## config.mk

```make
export PLATFORM = ihp-sg13g2
export DESIGN_NAME = bch_correct_buffer
export DESIGN_NICKNAME = d
export VERILOG_FILES = /design/src/rtl/bch_correct_buffer.sv
export SDC_FILE = /design/constraint.sdc
export NUM_CORES = 1
export LEC_CHECK = 0
export BUFFER_PORTS_ARGS = -buffer_cell sg13g2_buf_2
export CAP_MARGIN = 20
export CORE_AREA = 18 18 81 84
export CTS_CLUSTER_SIZE = 5
export DETAILED_ROUTE_END_ITERATION = 8
export DIE_AREA = 0 0 99 102
export HOLD_SLACK_MARGIN = 0.1
export PLACE_DENSITY = 0.74
export SKIP_CTS_REPAIR_TIMING = 1
export SLEW_MARGIN = 20
export SYNTH_ARGS = -nofsm -noshare
export SYNTH_HDL_FRONTEND = slang
export SYNTH_SLANG_ARGS = --single-unit
```

## constraint.sdc

```tcl
create_clock -name clk_i -period 2.2 [get_ports clk_i]
set_input_delay 0.11 -clock clk_i [delete_from_list [all_inputs] [get_ports clk_i]]
set_output_delay 0.11 -clock clk_i [all_outputs]
set_load 0.02 [all_outputs]
```

## src/rtl/bch_correct_buffer.sv

```systemverilog
// Holds the data part of a received BCH codeword and XORs the Chien error stream into it.
// Latency: corrected word valid one cycle after the last error beat is accepted.
// Backpressure: the held word waits indefinitely on out_ready_o; no new load starts until it drains.
//
// Ports:
//   clk_i, rst_i                       clock, synchronous active-high reset
//   in_ready_o/in_start_i/in_valid_i   data-beat intake (in_data_i, first-transmitted bits first)
//   err_first_i/err_valid_i/err_i      Chien error-mask beats, same ordering as the data beats
//   data_out_o/corr_count_o            corrected word (first beat in the MSBs) and flipped-bit count
//   out_valid_o/out_ready_i            output handshake
//   proto_err_o                        one-cycle pulse for an error beat arriving in the wrong state
module bch_correct_buffer #(
    parameter int DATA_BITS = 5,
    parameter int BITS      = 1
) (
    input  logic                               clk_i,
    input  logic                               rst_i,
    output logic                               in_ready_o,
    input  logic                               in_start_i,
    input  logic                               in_valid_i,
    input  logic [BITS-1:0]                    in_data_i,
    input  logic                               err_first_i,
    input  logic                               err_valid_i,
    input  logic [BITS-1:0]                    err_i,
    output logic [DATA_BITS-1:0]               data_out_o,
    output logic [$clog2(DATA_BITS+1)-1:0]     corr_count_o,
    output logic                               out_valid_o,
    input  logic                               out_ready_i,
    output logic                               proto_err_o
);

    localparam int BEATS = DATA_BITS / BITS;
    localparam int CW    = $clog2(BEATS + 1);
    localparam int CCW   = $clog2(DATA_BITS + 1);

    typedef enum logic [2:0] {IDLE, LOAD, WAIT_ERR, CORRECT, HOLD} state_t;

    state_t                 state_q;
    logic [CW-1:0]          cnt_q;
    logic [DATA_BITS-1:0]   data_q;
    logic [CCW-1:0]         corr_q;
    logic                   out_valid_q;
    logic                   in_ready_q;
    logic                   proto_err_q;

    logic [DATA_BITS-1:0]   shift_d;
    logic [DATA_BITS-1:0]   rot_d;
    logic [CCW-1:0]         pop_d;
    logic [CCW:0]           corr_sum_d;
    logic [CCW-1:0]         corr_sat_d;
    logic [CW-1:0]          cnt_inc_d;
    logic                   last_d;
    logic                   proto_d;

    always_comb begin
        // Load shifts new beats in at the bottom, so the first beat ends up in the MSBs.
        shift_d = (data_q << BITS) | DATA_BITS'(in_data_i);
        // Correction rotates the oldest beat out of the top, XORs its mask and re-inserts it at
        // the bottom; after BEATS rotations the word is back in its original order.
        rot_d   = (data_q << BITS) | DATA_BITS'(data_q[DATA_BITS-1 -: BITS] ^ err_i);

        pop_d = '0;
        for (int i = 0; i < BITS; i++) begin
            pop_d = pop_d + CCW'(err_i[i]);
        end
        corr_sum_d = {1'b0, corr_q} + {1'b0, pop_d};
        corr_sat_d = (corr_sum_d > (CCW+1)'(DATA_BITS)) ? CCW'(DATA_BITS) : corr_sum_d[CCW-1:0];

        cnt_inc_d = cnt_q + CW'(1);
        last_d    = (cnt_inc_d == CW'(BEATS));

        // err_first is legal only in WAIT_ERR; err_valid is legal in WAIT_ERR (ignored) and CORRECT.
        proto_d = (err_first_i && (state_q != WAIT_ERR)) ||
                  (err_valid_i && ((state_q == IDLE) || (state_q == LOAD) || (state_q == HOLD)));
    end

    always_ff @(posedge clk_i) begin
        if (rst_i) begin
            state_q     <= IDLE;
            cnt_q       <= '0;
            data_q      <= '0;
            corr_q      <= '0;
            out_valid_q <= 1'b0;
            in_ready_q  <= 1'b1;
            proto_err_q <= 1'b0;
        end else begin
            proto_err_q <= proto_d;
            case (state_q)
                IDLE: begin
                    if (in_ready_q && in_start_i && in_valid_i) begin
                        data_q     <= shift_d;
                        cnt_q      <= CW'(1);
                        in_ready_q <= 1'b0;
                        state_q    <= (BEATS == 1) ? WAIT_ERR : LOAD;
                    end
                end
                LOAD: begin
                    if (in_valid_i) begin
                        data_q <= shift_d;
                        cnt_q  <= cnt_inc_d;
                        if (last_d) begin
                            state_q <= WAIT_ERR;
                        end
                    end
                end
                WAIT_ERR: begin
                    if (err_first_i) begin
                        data_q <= rot_d;
                        corr_q <= pop_d;
                        cnt_q  <= CW'(1);
                        if (BEATS == 1) begin
                            state_q     <= HOLD;
                            out_valid_q <= 1'b1;
                        end else begin
                            state_q <= CORRECT;
                        end
                    end
                end
                CORRECT: begin
                    if (err_valid_i) begin
                        data_q <= rot_d;
                        corr_q <= corr_sat_d;
                        cnt_q  <= cnt_inc_d;
                        if (last_d) begin
                            state_q     <= HOLD;
                            out_valid_q <= 1'b1;
                        end
                    end
                end
                HOLD: begin
                    if (out_ready_i) begin
                        out_valid_q <= 1'b0;
                        in_ready_q  <= 1'b1;
                        cnt_q       <= '0;
                        state_q     <= IDLE;
                    end
                end
                default: begin
                    state_q <= IDLE;
                end
            endcase
        end
    end

    assign in_ready_o   = in_ready_q;
    assign data_out_o   = data_q;
    assign corr_count_o = corr_q;
    assign out_valid_o  = out_valid_q;
    assign proto_err_o  = proto_err_q;

endmodule
```

==> flow_summary.ini, run 1 <==
[worst_setup_path]
cp_max_fo = 7
path_cells = dlygate4sd3_1 > buf_2 > mux2_2 > or2_1 > a21o_2 > nand4_1 > a21oi_1
crit_type = in -> reg
cp.arrival_ns = 1.23
slowest_delay_ns = 0.34
cp_top_family = buffers and inverters
cp.required_ns = 2.27
cp-end-kind = flip-flop
worstSetupStartpointType = primary input
critPathSlowestCell = dlygate4sd3_1
timing.critical_path.buf_inv = 2

[drt]
via_per_inst = 5.787
drt-total-wl_um = 3282
drtIter0Drc = 118
ant_nets = 0
wire_per_inst_um = 20.01
drc = 0
drt_first_pass_iters = 4
vias = 949

[placed_design]
pre_cts_slack_ns = 1.089
portBuffers = 19
dpl.hpwl_um = 2502
gp_congestion = 0.4682

[sta]
finalCritPeriodShare_pct = 52.75
max_freq_mhz = 861.7
hold_viol_final = 0
tightestPinTransition_ns = 0.1793
drv_fanout = 0
skew_ns = 0.006680
finalSetupViolCount = 0
fin_tns_setup_ns = 0
fin_crit_ns = 1.161
finalMaxSlewViolations = 0
rsz0062_at_grt = false
slew_headroom_pct = 92.85
setup_ws_ns = 1.039
hold-worst-slack_ns = 0.1261

[logic_synthesis]
ys_ff_latch = 17
netlist_area_mm2 = 0.001882
synth_cell_types = 30
yosysWarnings = 1
synth.largest_area_cell = dfrbpq_1
synth-main-ff-cell = dfrbpq_1
syn_inst = 120
synth-seq-area-share_pct = 44.26
synth_area_leaders = dfrbpq_1, a21oi_1, and2_1, mux2_1, nand2_1
synth_area_per_cell_um2 = 15.68
yosys.area.top_type_share_pct = 44.26

[global_routing]
grt_pass1_wl_um = 5349
grt_overflow = 0
grt_antenna_before_repair = 0
grt_max_degree = 9
grt_pass1_vias = 914
grt.total_usage_pct = 4.954

[die]
start_util_pct = 46.92
io_pins = 20
tapCellCount = 0
die_w_um = 99
std_cell_rows = 17
die-area_mm2 = 0.01010
coreArea_mm2 = 0.004010
die_h_um = 102

[layout]
synthToLayoutAreaGrowth_pct = 16.59
final_util_pct = 54.71
final_nets = 172
antenna_cells = 0
drive_gt1_share_pct = 20.12

[power_and_ir_drop]
p_leak_nw = 120.2
cellPowerDensity_mw_per_mm2 = 286.1
p_sw_share_pct = 18.65
vdd_drop_max_mv = 1.039
power_switching_mw = 0.1170
p_seq_share_pct = 69.8
clockPowerShare_pct = 19.5
combPwrFrac_pct = 10.7
power_mw = 0.6276
intPower_mw = 0.5104

[flow_run]
cap_violations = 0

[clock_tree]
clk_latency_ns = 0.20
cts_root_buffer = buf_2
h-tree-depth = 2
numCtsBuffers = 5
cts.sinks = 17
cts_buffer_depth = 2
clk_pin_slew_worst_paths_ns = 0.05
cts_tree = done

[min_path]
worstHoldPathType = in -> reg

[run_status]
status = finished, final reports clean
power by group through the flow:
stage | clock, mW | sequential (mW) | combinational [mW]
2_1_floorplan | 0 | 0.446 | 0.0470
3_3_place_gp | 0 | 0.444 | 0.0636
3_5_place_dp | 0 | 0.445 | 0.0644
4_1_cts | 0.129 | 0.438 | 0.0651
5_1_grt | 0.145 | 0.438 | 0.0750
6_report | 0.122 | 0.438 | 0.0671
cell type report:
| cell class | instances | area (µm²) |
|---|---|---|
| Clock buffer | 5 | 45.36 |
| Clock inverter | 3 | 16.33 |
| Fill cell | 245 | 1816 |
| Inverter | 9 | 48.99 |
| Multi-Input combinational cell | 88 | 892.7 |
| Sequential cell | 17 | 832.8 |
| Tie cell | 17 | 123.4 |
| Timing Repair Buffer | 25 | 234.1 |
layout by cell type, fill, tap and decap left out, types with 2 or more instances in the layout:
cell,n
a21oi_2,2
inv_1,12
nor3_1,7
nand3_1,4
nor2_1,3
nand2b_1,3
a21oi_1,16
or2_1,2
mux2_1,4
or2_2,2
dfrbpq_1,17
buf_1,4
dlygate4sd3_1,2
and2_1,8
a21o_1,3
nor4_1,2
buf_2,24
nor2b_1,3
nand4_1,4
o21ai_1,5
a221oi_1,2
tiehi,17
nand2_1,10
kinds of logic after synthesis:
logic type	Yosys count	synth area share, %
other	1	0.3857
flip-flops	17	44.26
AO/OA/AOI/OAI	30	16.58
AND/OR/NAND/NOR	52	25.17
buffers and inverters	14	7.908
multiplexers	5	4.918
XOR/XNOR	1	0.7715
Yosys cell counts (3+ instances only):
master and n:
nor2b_1 3, nand2_1 10, nand4_1 4, dfrbpq_1 17, nand2b_1 3, inv_1 9
nor2_1 3, nor3_1 7, nand3_1 4, mux2_1 4, a21o_1 3, o21ai_1 5
a21oi_1 16, and2_1 8, buf_8 3
tightest hold or removal path, delay by kind of cell:
family          cells  cell delay, ns
simple gates        1            0.03
compound gates      1            0.07
buf+inv             1            0.08
routing by layer:
layer	wire length (µm)	global-route usage, %	vias up
Metal5	0	0	-
Metal4	133	0	0
Metal3	1326	7.246	30
Metal2	1821	13.16	422
Metal1	-	-	497
through the flow:
| stage | area (µm²) | cells |
|---|---|---|
| after global routing | 2194 | 164 |
| after CTS | 2161 | 162 |
| final | 2194 | 164 |
| after detailed placement | 2099 | 154 |
| after floorplan | 1998 | 136 |
| after global placement | 2099 | 154 |
sequential cells by signal, indices dropped and copies added, names as in the netlist:
name,cells
in_ready_o,1
corr_count_o,3
data_out_o,5
proto_err_o,1
cnt_q,3
state_q,3
out_valid_o,1
worst paths after layout:
path	slack, ns	endpoint	from	depth (start not counted)
setup / recovery	1.04	out_valid_o$_SDFFE_PP0P_	err_first_i	7
hold / removal	0.13	proto_err_o$_SDFF_PP0_	err_valid_i	3
setup reg to reg	1.07	data_out_o[1]$_SDFFE_PP0P_	state_q[0]$_SDFFE_PP0P_	6
hold reg to reg	0.31	data_out_o[0]$_SDFFE_PP0P_	data_out_o[0]$_SDFFE_PP0P_	2
No activity file was read; power rests on OpenSTA's default activity.
==> run 2, diff against run 1 <==
- ABC_AREA: unset -> 1
- PLACE_DENSITY: 0.74 -> 0.73
- clock period: 2.2 -> 0.9 ns (I/O delays scaled with it)
==> run 2 against run 1 <==
Effect of this change: the run now ends with negative setup slack unresolved; synthesized area down 6.5%; via count up 6.4%; clock skew about the same; worst hold slack better by 0.032 ns; largest power group unchanged; register-to-register slack worse by 1.2 ns; clock power up 140%; power rose to 4.3 times the previous value; wire length up 9.9%; highest routed layer unchanged; sequential power rose to 3.1 times the previous value; non-clock buffer count up 27; count of clock-buffer cells in the layout unchanged; sequential share of layout area down 4.0 points.
==> flow_summary.ini, run 2 <==
[die]
die_h_um = 102
tapCellCount = 0
io_pins = 20
die_w_um = 99
die-area_mm2 = 0.01010
start_util_pct = 43.89
coreArea_mm2 = 0.004010
std_cell_rows = 17

[global_routing]
grt_antenna_before_repair = 0
grt.total_usage_pct = 5.236
grt_overflow = 0
grt_max_degree = 9
grt_pass1_wl_um = 5724
grt_pass1_vias = 1026

[logic_synthesis]
synth-seq-area-share_pct = 47.32
synth_cell_types = 19
synth_area_leaders = dfrbpq_1, nor2_1, nand2_1, a21oi_1, nand3_1
yosysWarnings = 1
ys_ff_latch = 17
syn_inst = 128
synth.most_common_cell = nor2_1
synthTopCellsByCount = nor2_1, nand2_1, dfrbpq_1, a21oi_1, inv_1
synth-main-ff-cell = dfrbpq_1
synth.largest_area_cell = dfrbpq_1
netlist_area_mm2 = 0.001760
synth_area_per_cell_um2 = 13.75
yosys.area.top_type_share_pct = 47.32

[worst_setup_path]
crit_type = reg -> reg
worstSetupStartpointType = flip-flop
cp.arrival_ns = 1.09
cp-end-kind = flip-flop
cp.required_ns = 0.97
cp_max_fo = 6
r2r_cells = 8

[layout]
synthToLayoutAreaGrowth_pct = 40.21
largest_reg_flops = 5
final_cell_mix = buf_2, buf_1, tiehi
drive_gt1_share_pct = 28.57
stdcell_area_mm2 = 0.002468
final_util_pct = 61.54
fill_cells = 238
seqCellArea_um2 = 838.3
antenna_cells = 0
multiInputGateArea_um2 = 898.1
final_nets = 211

[placed_design]
pre_cts_slack_ns = -0.1243
dpl.hpwl_um = 2754
gp_congestion = 0.4750
postPlaceCellArea_mm2 = 0.002215
portBuffers = 19

[sta]
max_freq_mhz = 978.5
rsz0062_at_grt = true
skew_ns = 0.006515
hold_viol_final = 0
drv_fanout = 0
finalCritPeriodShare_pct = 113.6
finalSetupViolCount = 15
finalMaxSlewViolations = 0
fin_crit_ns = 1.022
slew_headroom_pct = 91.97
setup_ws_ns = -0.1220
tightestPinTransition_ns = 0.2013

[flow_run]
cap_violations = 0

[drt]
via_per_inst = 4.975
drt-total-wl_um = 3606
wl_metal3_um = 1260
ant_nets = 0
wl_metal2_um = 2148
wl_metal4_um = 196
drtIter0Drc = 65
drc = 0
drt_first_pass_iters = 4
vias = 1010
wire_per_inst_um = 17.76

[power_and_ir_drop]
vdd_drop_max_mv = 11.16
p_leak_nw = 104.3
cellPowerDensity_mw_per_mm2 = 1096

[clock_tree]
h-tree-depth = 2
numCtsBuffers = 5
cts_buffer_depth = 2
cts.sinks = 17
clk_latency_ns = 0.19
cts_tree = done
clk_pin_slew_worst_paths_ns = 0.06
cts_root_buffer = buf_2

[min_path]
worstHoldPathType = in -> reg
whs_path_depth = 5

[run_status]
status = finished with violations
violations = negative setup slack
[run 2: cell types whose count changed after synthesis, sizes merged, moves of 4 or more]
cell,previous run,this run
buf,5,1
mux2,5,0
nand3,4,10
a21o,4,0
inv,9,15
nor2,4,23
or2,4,0
nand2,11,21
a21oi,18,14
nor3,7,11
nand4,4,0
and2,8,0
[run 2: cell type report]
cell class,instances,share of cell area (%)
inverter,15,4.118
multi-input combinational,94,36.40
tie,17,5.000
sequential,17,33.97
timing repair buffer,52,18.01
clock inverter,3,0.6618
clock buffer,5,1.838
[run 2: per-layer routing]
layer / up-vias / share of wire [%] / GRT usage (%)
Metal1: 566 / - / -
Metal2: 414 / 60 / 14.15
Metal3: 30 / 35 / 7.358
Metal4: 0 / 5.4 / 0.1410
Metal5: - / 0 / 0
[run 2: power breakdown]
group	internal [mW]	switching, mW	total (mW)
clock network	0.120	0.173	0.294
registers	1.27	0.0964	1.36
logic	0.434	0.612	1.05
[run 2: kinds of logic (layout without fill, tap and decap cells)]
| kind of cell | Yosys count | after routing | synth area share (%) |
|---|---|---|---|
| compound gates | 21 | 21 | 11.03 |
| buf+inv | 16 | 75 | 5.670 |
| other cells | 1 | 17 | 0.4124 |
| xor+xnor | 2 | 2 | 1.650 |
| simple gates | 71 | 71 | 33.92 |
| flops | 17 | 17 | 47.32 |
[run 2: per-stage QoR]
stage	hold slack, ns	cells	power, mW	TNS (ns)
final	0.1579	203	2.704	-1.111
after CTS	0.01557	193	2.574	-1.381
after global routing	0.1582	203	2.916	-2.354
after detailed placement	0.2263	185	2.277	-1.111
after global placement	0.2184	185	2.253	-0.5880
after floorplan	0.1037	144	1.937	-0.001103
[run 2: worst max-delay path, cell delays in order, from the launching register on]
cell and delay, ns:
dfrbpq_2 0.22, inv_4 0.04, nor2_2 0.05, nand3_1 0.05
nand2_2 0.07, nor3_2 0.18, buf_2 0.14, nand3_1 0.08
a21oi_2 0.07
[run 2: path summary, 6_finish.rpt]
kind / from / endpoint / slack (ns)
worst max-delay path: state_q[0]$_SDFFE_PP0P_ / cnt_q[2]$_SDFFE_PP0P_ / -0.12
worst min-delay path: out_ready_i / state_q[2]$_SDFFE_PP0P_ / 0.16
worst max register to register: state_q[0]$_SDFFE_PP0P_ / cnt_q[2]$_SDFFE_PP0P_ / -0.12
worst min register to register: out_valid_o$_SDFFE_PP0P_ / out_valid_o$_SDFFE_PP0P_ / 0.31
==> run 3, diff against run 2 <==
- CORE_AREA: 18 18 81 84 -> 22 22 85 88
- DIE_AREA: 0 0 99 102 -> 0 0 107 110
- TNS_END_PERCENT: unset -> 30
==> run 3 against run 2 <==
Effect of this change: the run still ends with negative setup slack unresolved; final cell count is 2.0% lower; worst setup slack worse by 0.021 ns; wire length rose by 8.8%; clock skew is essentially flat; worst hold slack about the same; critical endpoint is now state_q[0]$_SDFFE_PP0P_; sequential power about the same; cell area grew 1.4%; sequential share of layout area decreased by 0.47 points; die area is 17% higher; register-to-register slack worse by 0.02 ns; power grew 6.3%.
==> flow_summary.ini, run 3 (synthesis results as in run 2) <==
[worst_setup_path]
crit_type = reg -> reg
r2r_cells = 9
slowest_delay_ns = 0.23
critPathSlowestCell = dfrbpq_2
reg2reg_to = state_q[0]$_SDFFE_PP0P_
reg2reg_from = state_q[0]$_SDFFE_PP0P_
cp_max_fo = 8
cp.arrival_ns = 1.11
r2r_slack_ns = -0.14
crit_end = state_q[0]$_SDFFE_PP0P_
cp-end-kind = flip-flop
cp.required_ns = 0.97
worstSetupStartpointType = flip-flop
cp-startpoint = state_q[0]$_SDFFE_PP0P_
path_cells = inv_4 > nor2_2 > inv_2 > nor3_2 > nor3_2 > buf_8 > nand2_2 > nand2_2 > a21oi_2

[layout]
stdcell_area_mm2 = 0.002502
final_nets = 207
drive_gt1_share_pct = 35.68
final_util_pct = 61.92
synthToLayoutAreaGrowth_pct = 42.17
antenna_cells = 0
largest_reg_flops = 5
layout_commonest_cell = buf_2
stdcell_count = 199
final_cell_mix = buf_2, buf_1, tiehi

[placed_design]
postPlaceCellArea_mm2 = 0.002192
pre_cts_slack_ns = -0.1325
dp.cells = 182
dpl.hpwl_um = 2835
gp_congestion = 0.5066
portBuffers = 19

[run_status]
violations = negative setup slack
status = finished with violations

[global_routing]
grt_pass1_vias = 981
grt_antenna_before_repair = 0
grt.total_usage_pct = 4.610
grt_overflow = 0
grt_pass1_wl_um = 5824
grt_max_degree = 9

[clock_tree]
clk_latency_ns = 0.19
cts_buffer_depth = 2
cts_root_buffer = buf_2
cts.sinks = 17
numCtsBuffers = 5
h-tree-depth = 2
cts_tree = done
clk_pin_slew_worst_paths_ns = 0.06

[drt]
drt_first_pass_iters = 4
via_per_inst = 5.156
drc = 0
wire_per_inst_um = 19.72
drt-total-wl_um = 3925
ant_nets = 0
drtIter0Drc = 71
vias = 1026

[sta]
slew_headroom_pct = 91.06
setup_ws_ns = -0.1435
finalCritPeriodShare_pct = 115.9
max_freq_mhz = 958.3
skew_ns = 0.006924
fin_tns_setup_ns = -1.650
fin_crit_ns = 1.044
tightestPinTransition_ns = 0.2242
finalSetupViolCount = 16
drv_fanout = 0
hold-worst-slack_ns = 0.1577
finalMaxSlewViolations = 0
hold_viol_final = 0
rsz0062_at_grt = true

[die]
io_pins = 20
start_util_pct = 43.56
std_cell_rows = 17
die-area_mm2 = 0.01177
tapCellCount = 0
die_w_um = 107
die_h_um = 110
coreArea_mm2 = 0.004041

[power_and_ir_drop]
vdd_drop_max_mv = 37.70
power_mw = 2.874
cellPowerDensity_mw_per_mm2 = 1149
p_leak_nw = 111.7

[min_path]
worstHoldPathType = in -> reg

[flow_run]
cap_violations = 0
## run 3: cell count changes in the layout (fill, tap and decap cells not counted), sizes merged
cell  change
buf       -4
## run 3: how the worst min path moves through the flow
| stage | startpoint | end | slack, ns | cells after the start |
|---|---|---|---|---|
| 6_report | in_data_i | data_out_o[0]$_SDFFE_PP0P_ | 0.16 | 5 |
| 5_1_grt | in_data_i | data_out_o[0]$_SDFFE_PP0P_ | 0.14 | 5 |
| 4_1_cts | rst_i | data_out_o[4]$_SDFFE_PP0P_ | 0.02 | 2 |
| 3_5_place_dp | rst_i | data_out_o[4]$_SDFFE_PP0P_ | 0.23 | 2 |
| 3_3_place_gp | rst_i | data_out_o[3]$_SDFFE_PP0P_ | 0.22 | 2 |
| 2_1_floorplan | rst_i | data_out_o[1]$_SDFFE_PP0P_ | 0.10 | 1 |
## run 3: routing by layer
metal | wire length, µm | global-route usage (%)
Metal2 | 2405 | 12.50
Metal3 | 1342 | 6.592
Metal4 | 177 | 0
Metal5 | 0 | 0
## run 3: cell type report
class / instances / area (µm²)
Fill cell: 210 / 1539
Multi-Input combinational cell: 94 / 948.9
Sequential cell: 17 / 838.3
Timing Repair Buffer: 48 / 431.8
Tie cell: 17 / 123.4
Inverter: 15 / 97.98
Clock buffer: 5 / 45.36
Clock inverter: 3 / 16.33
## run 3: critical path, delay by kind of cell (launching register included)
kind,cells,cell delay [ns]
simple gates,5,0.43
compound gates,1,0.06
flops,1,0.23
buf+inv,3,0.20
## run 3: power breakdown
group | switching, mW | internal, mW
Clock | 0.186 | 0.121
Sequential | 0.106 | 1.27
Combinational | 0.700 | 0.496
Total | 0.992 | 1.88
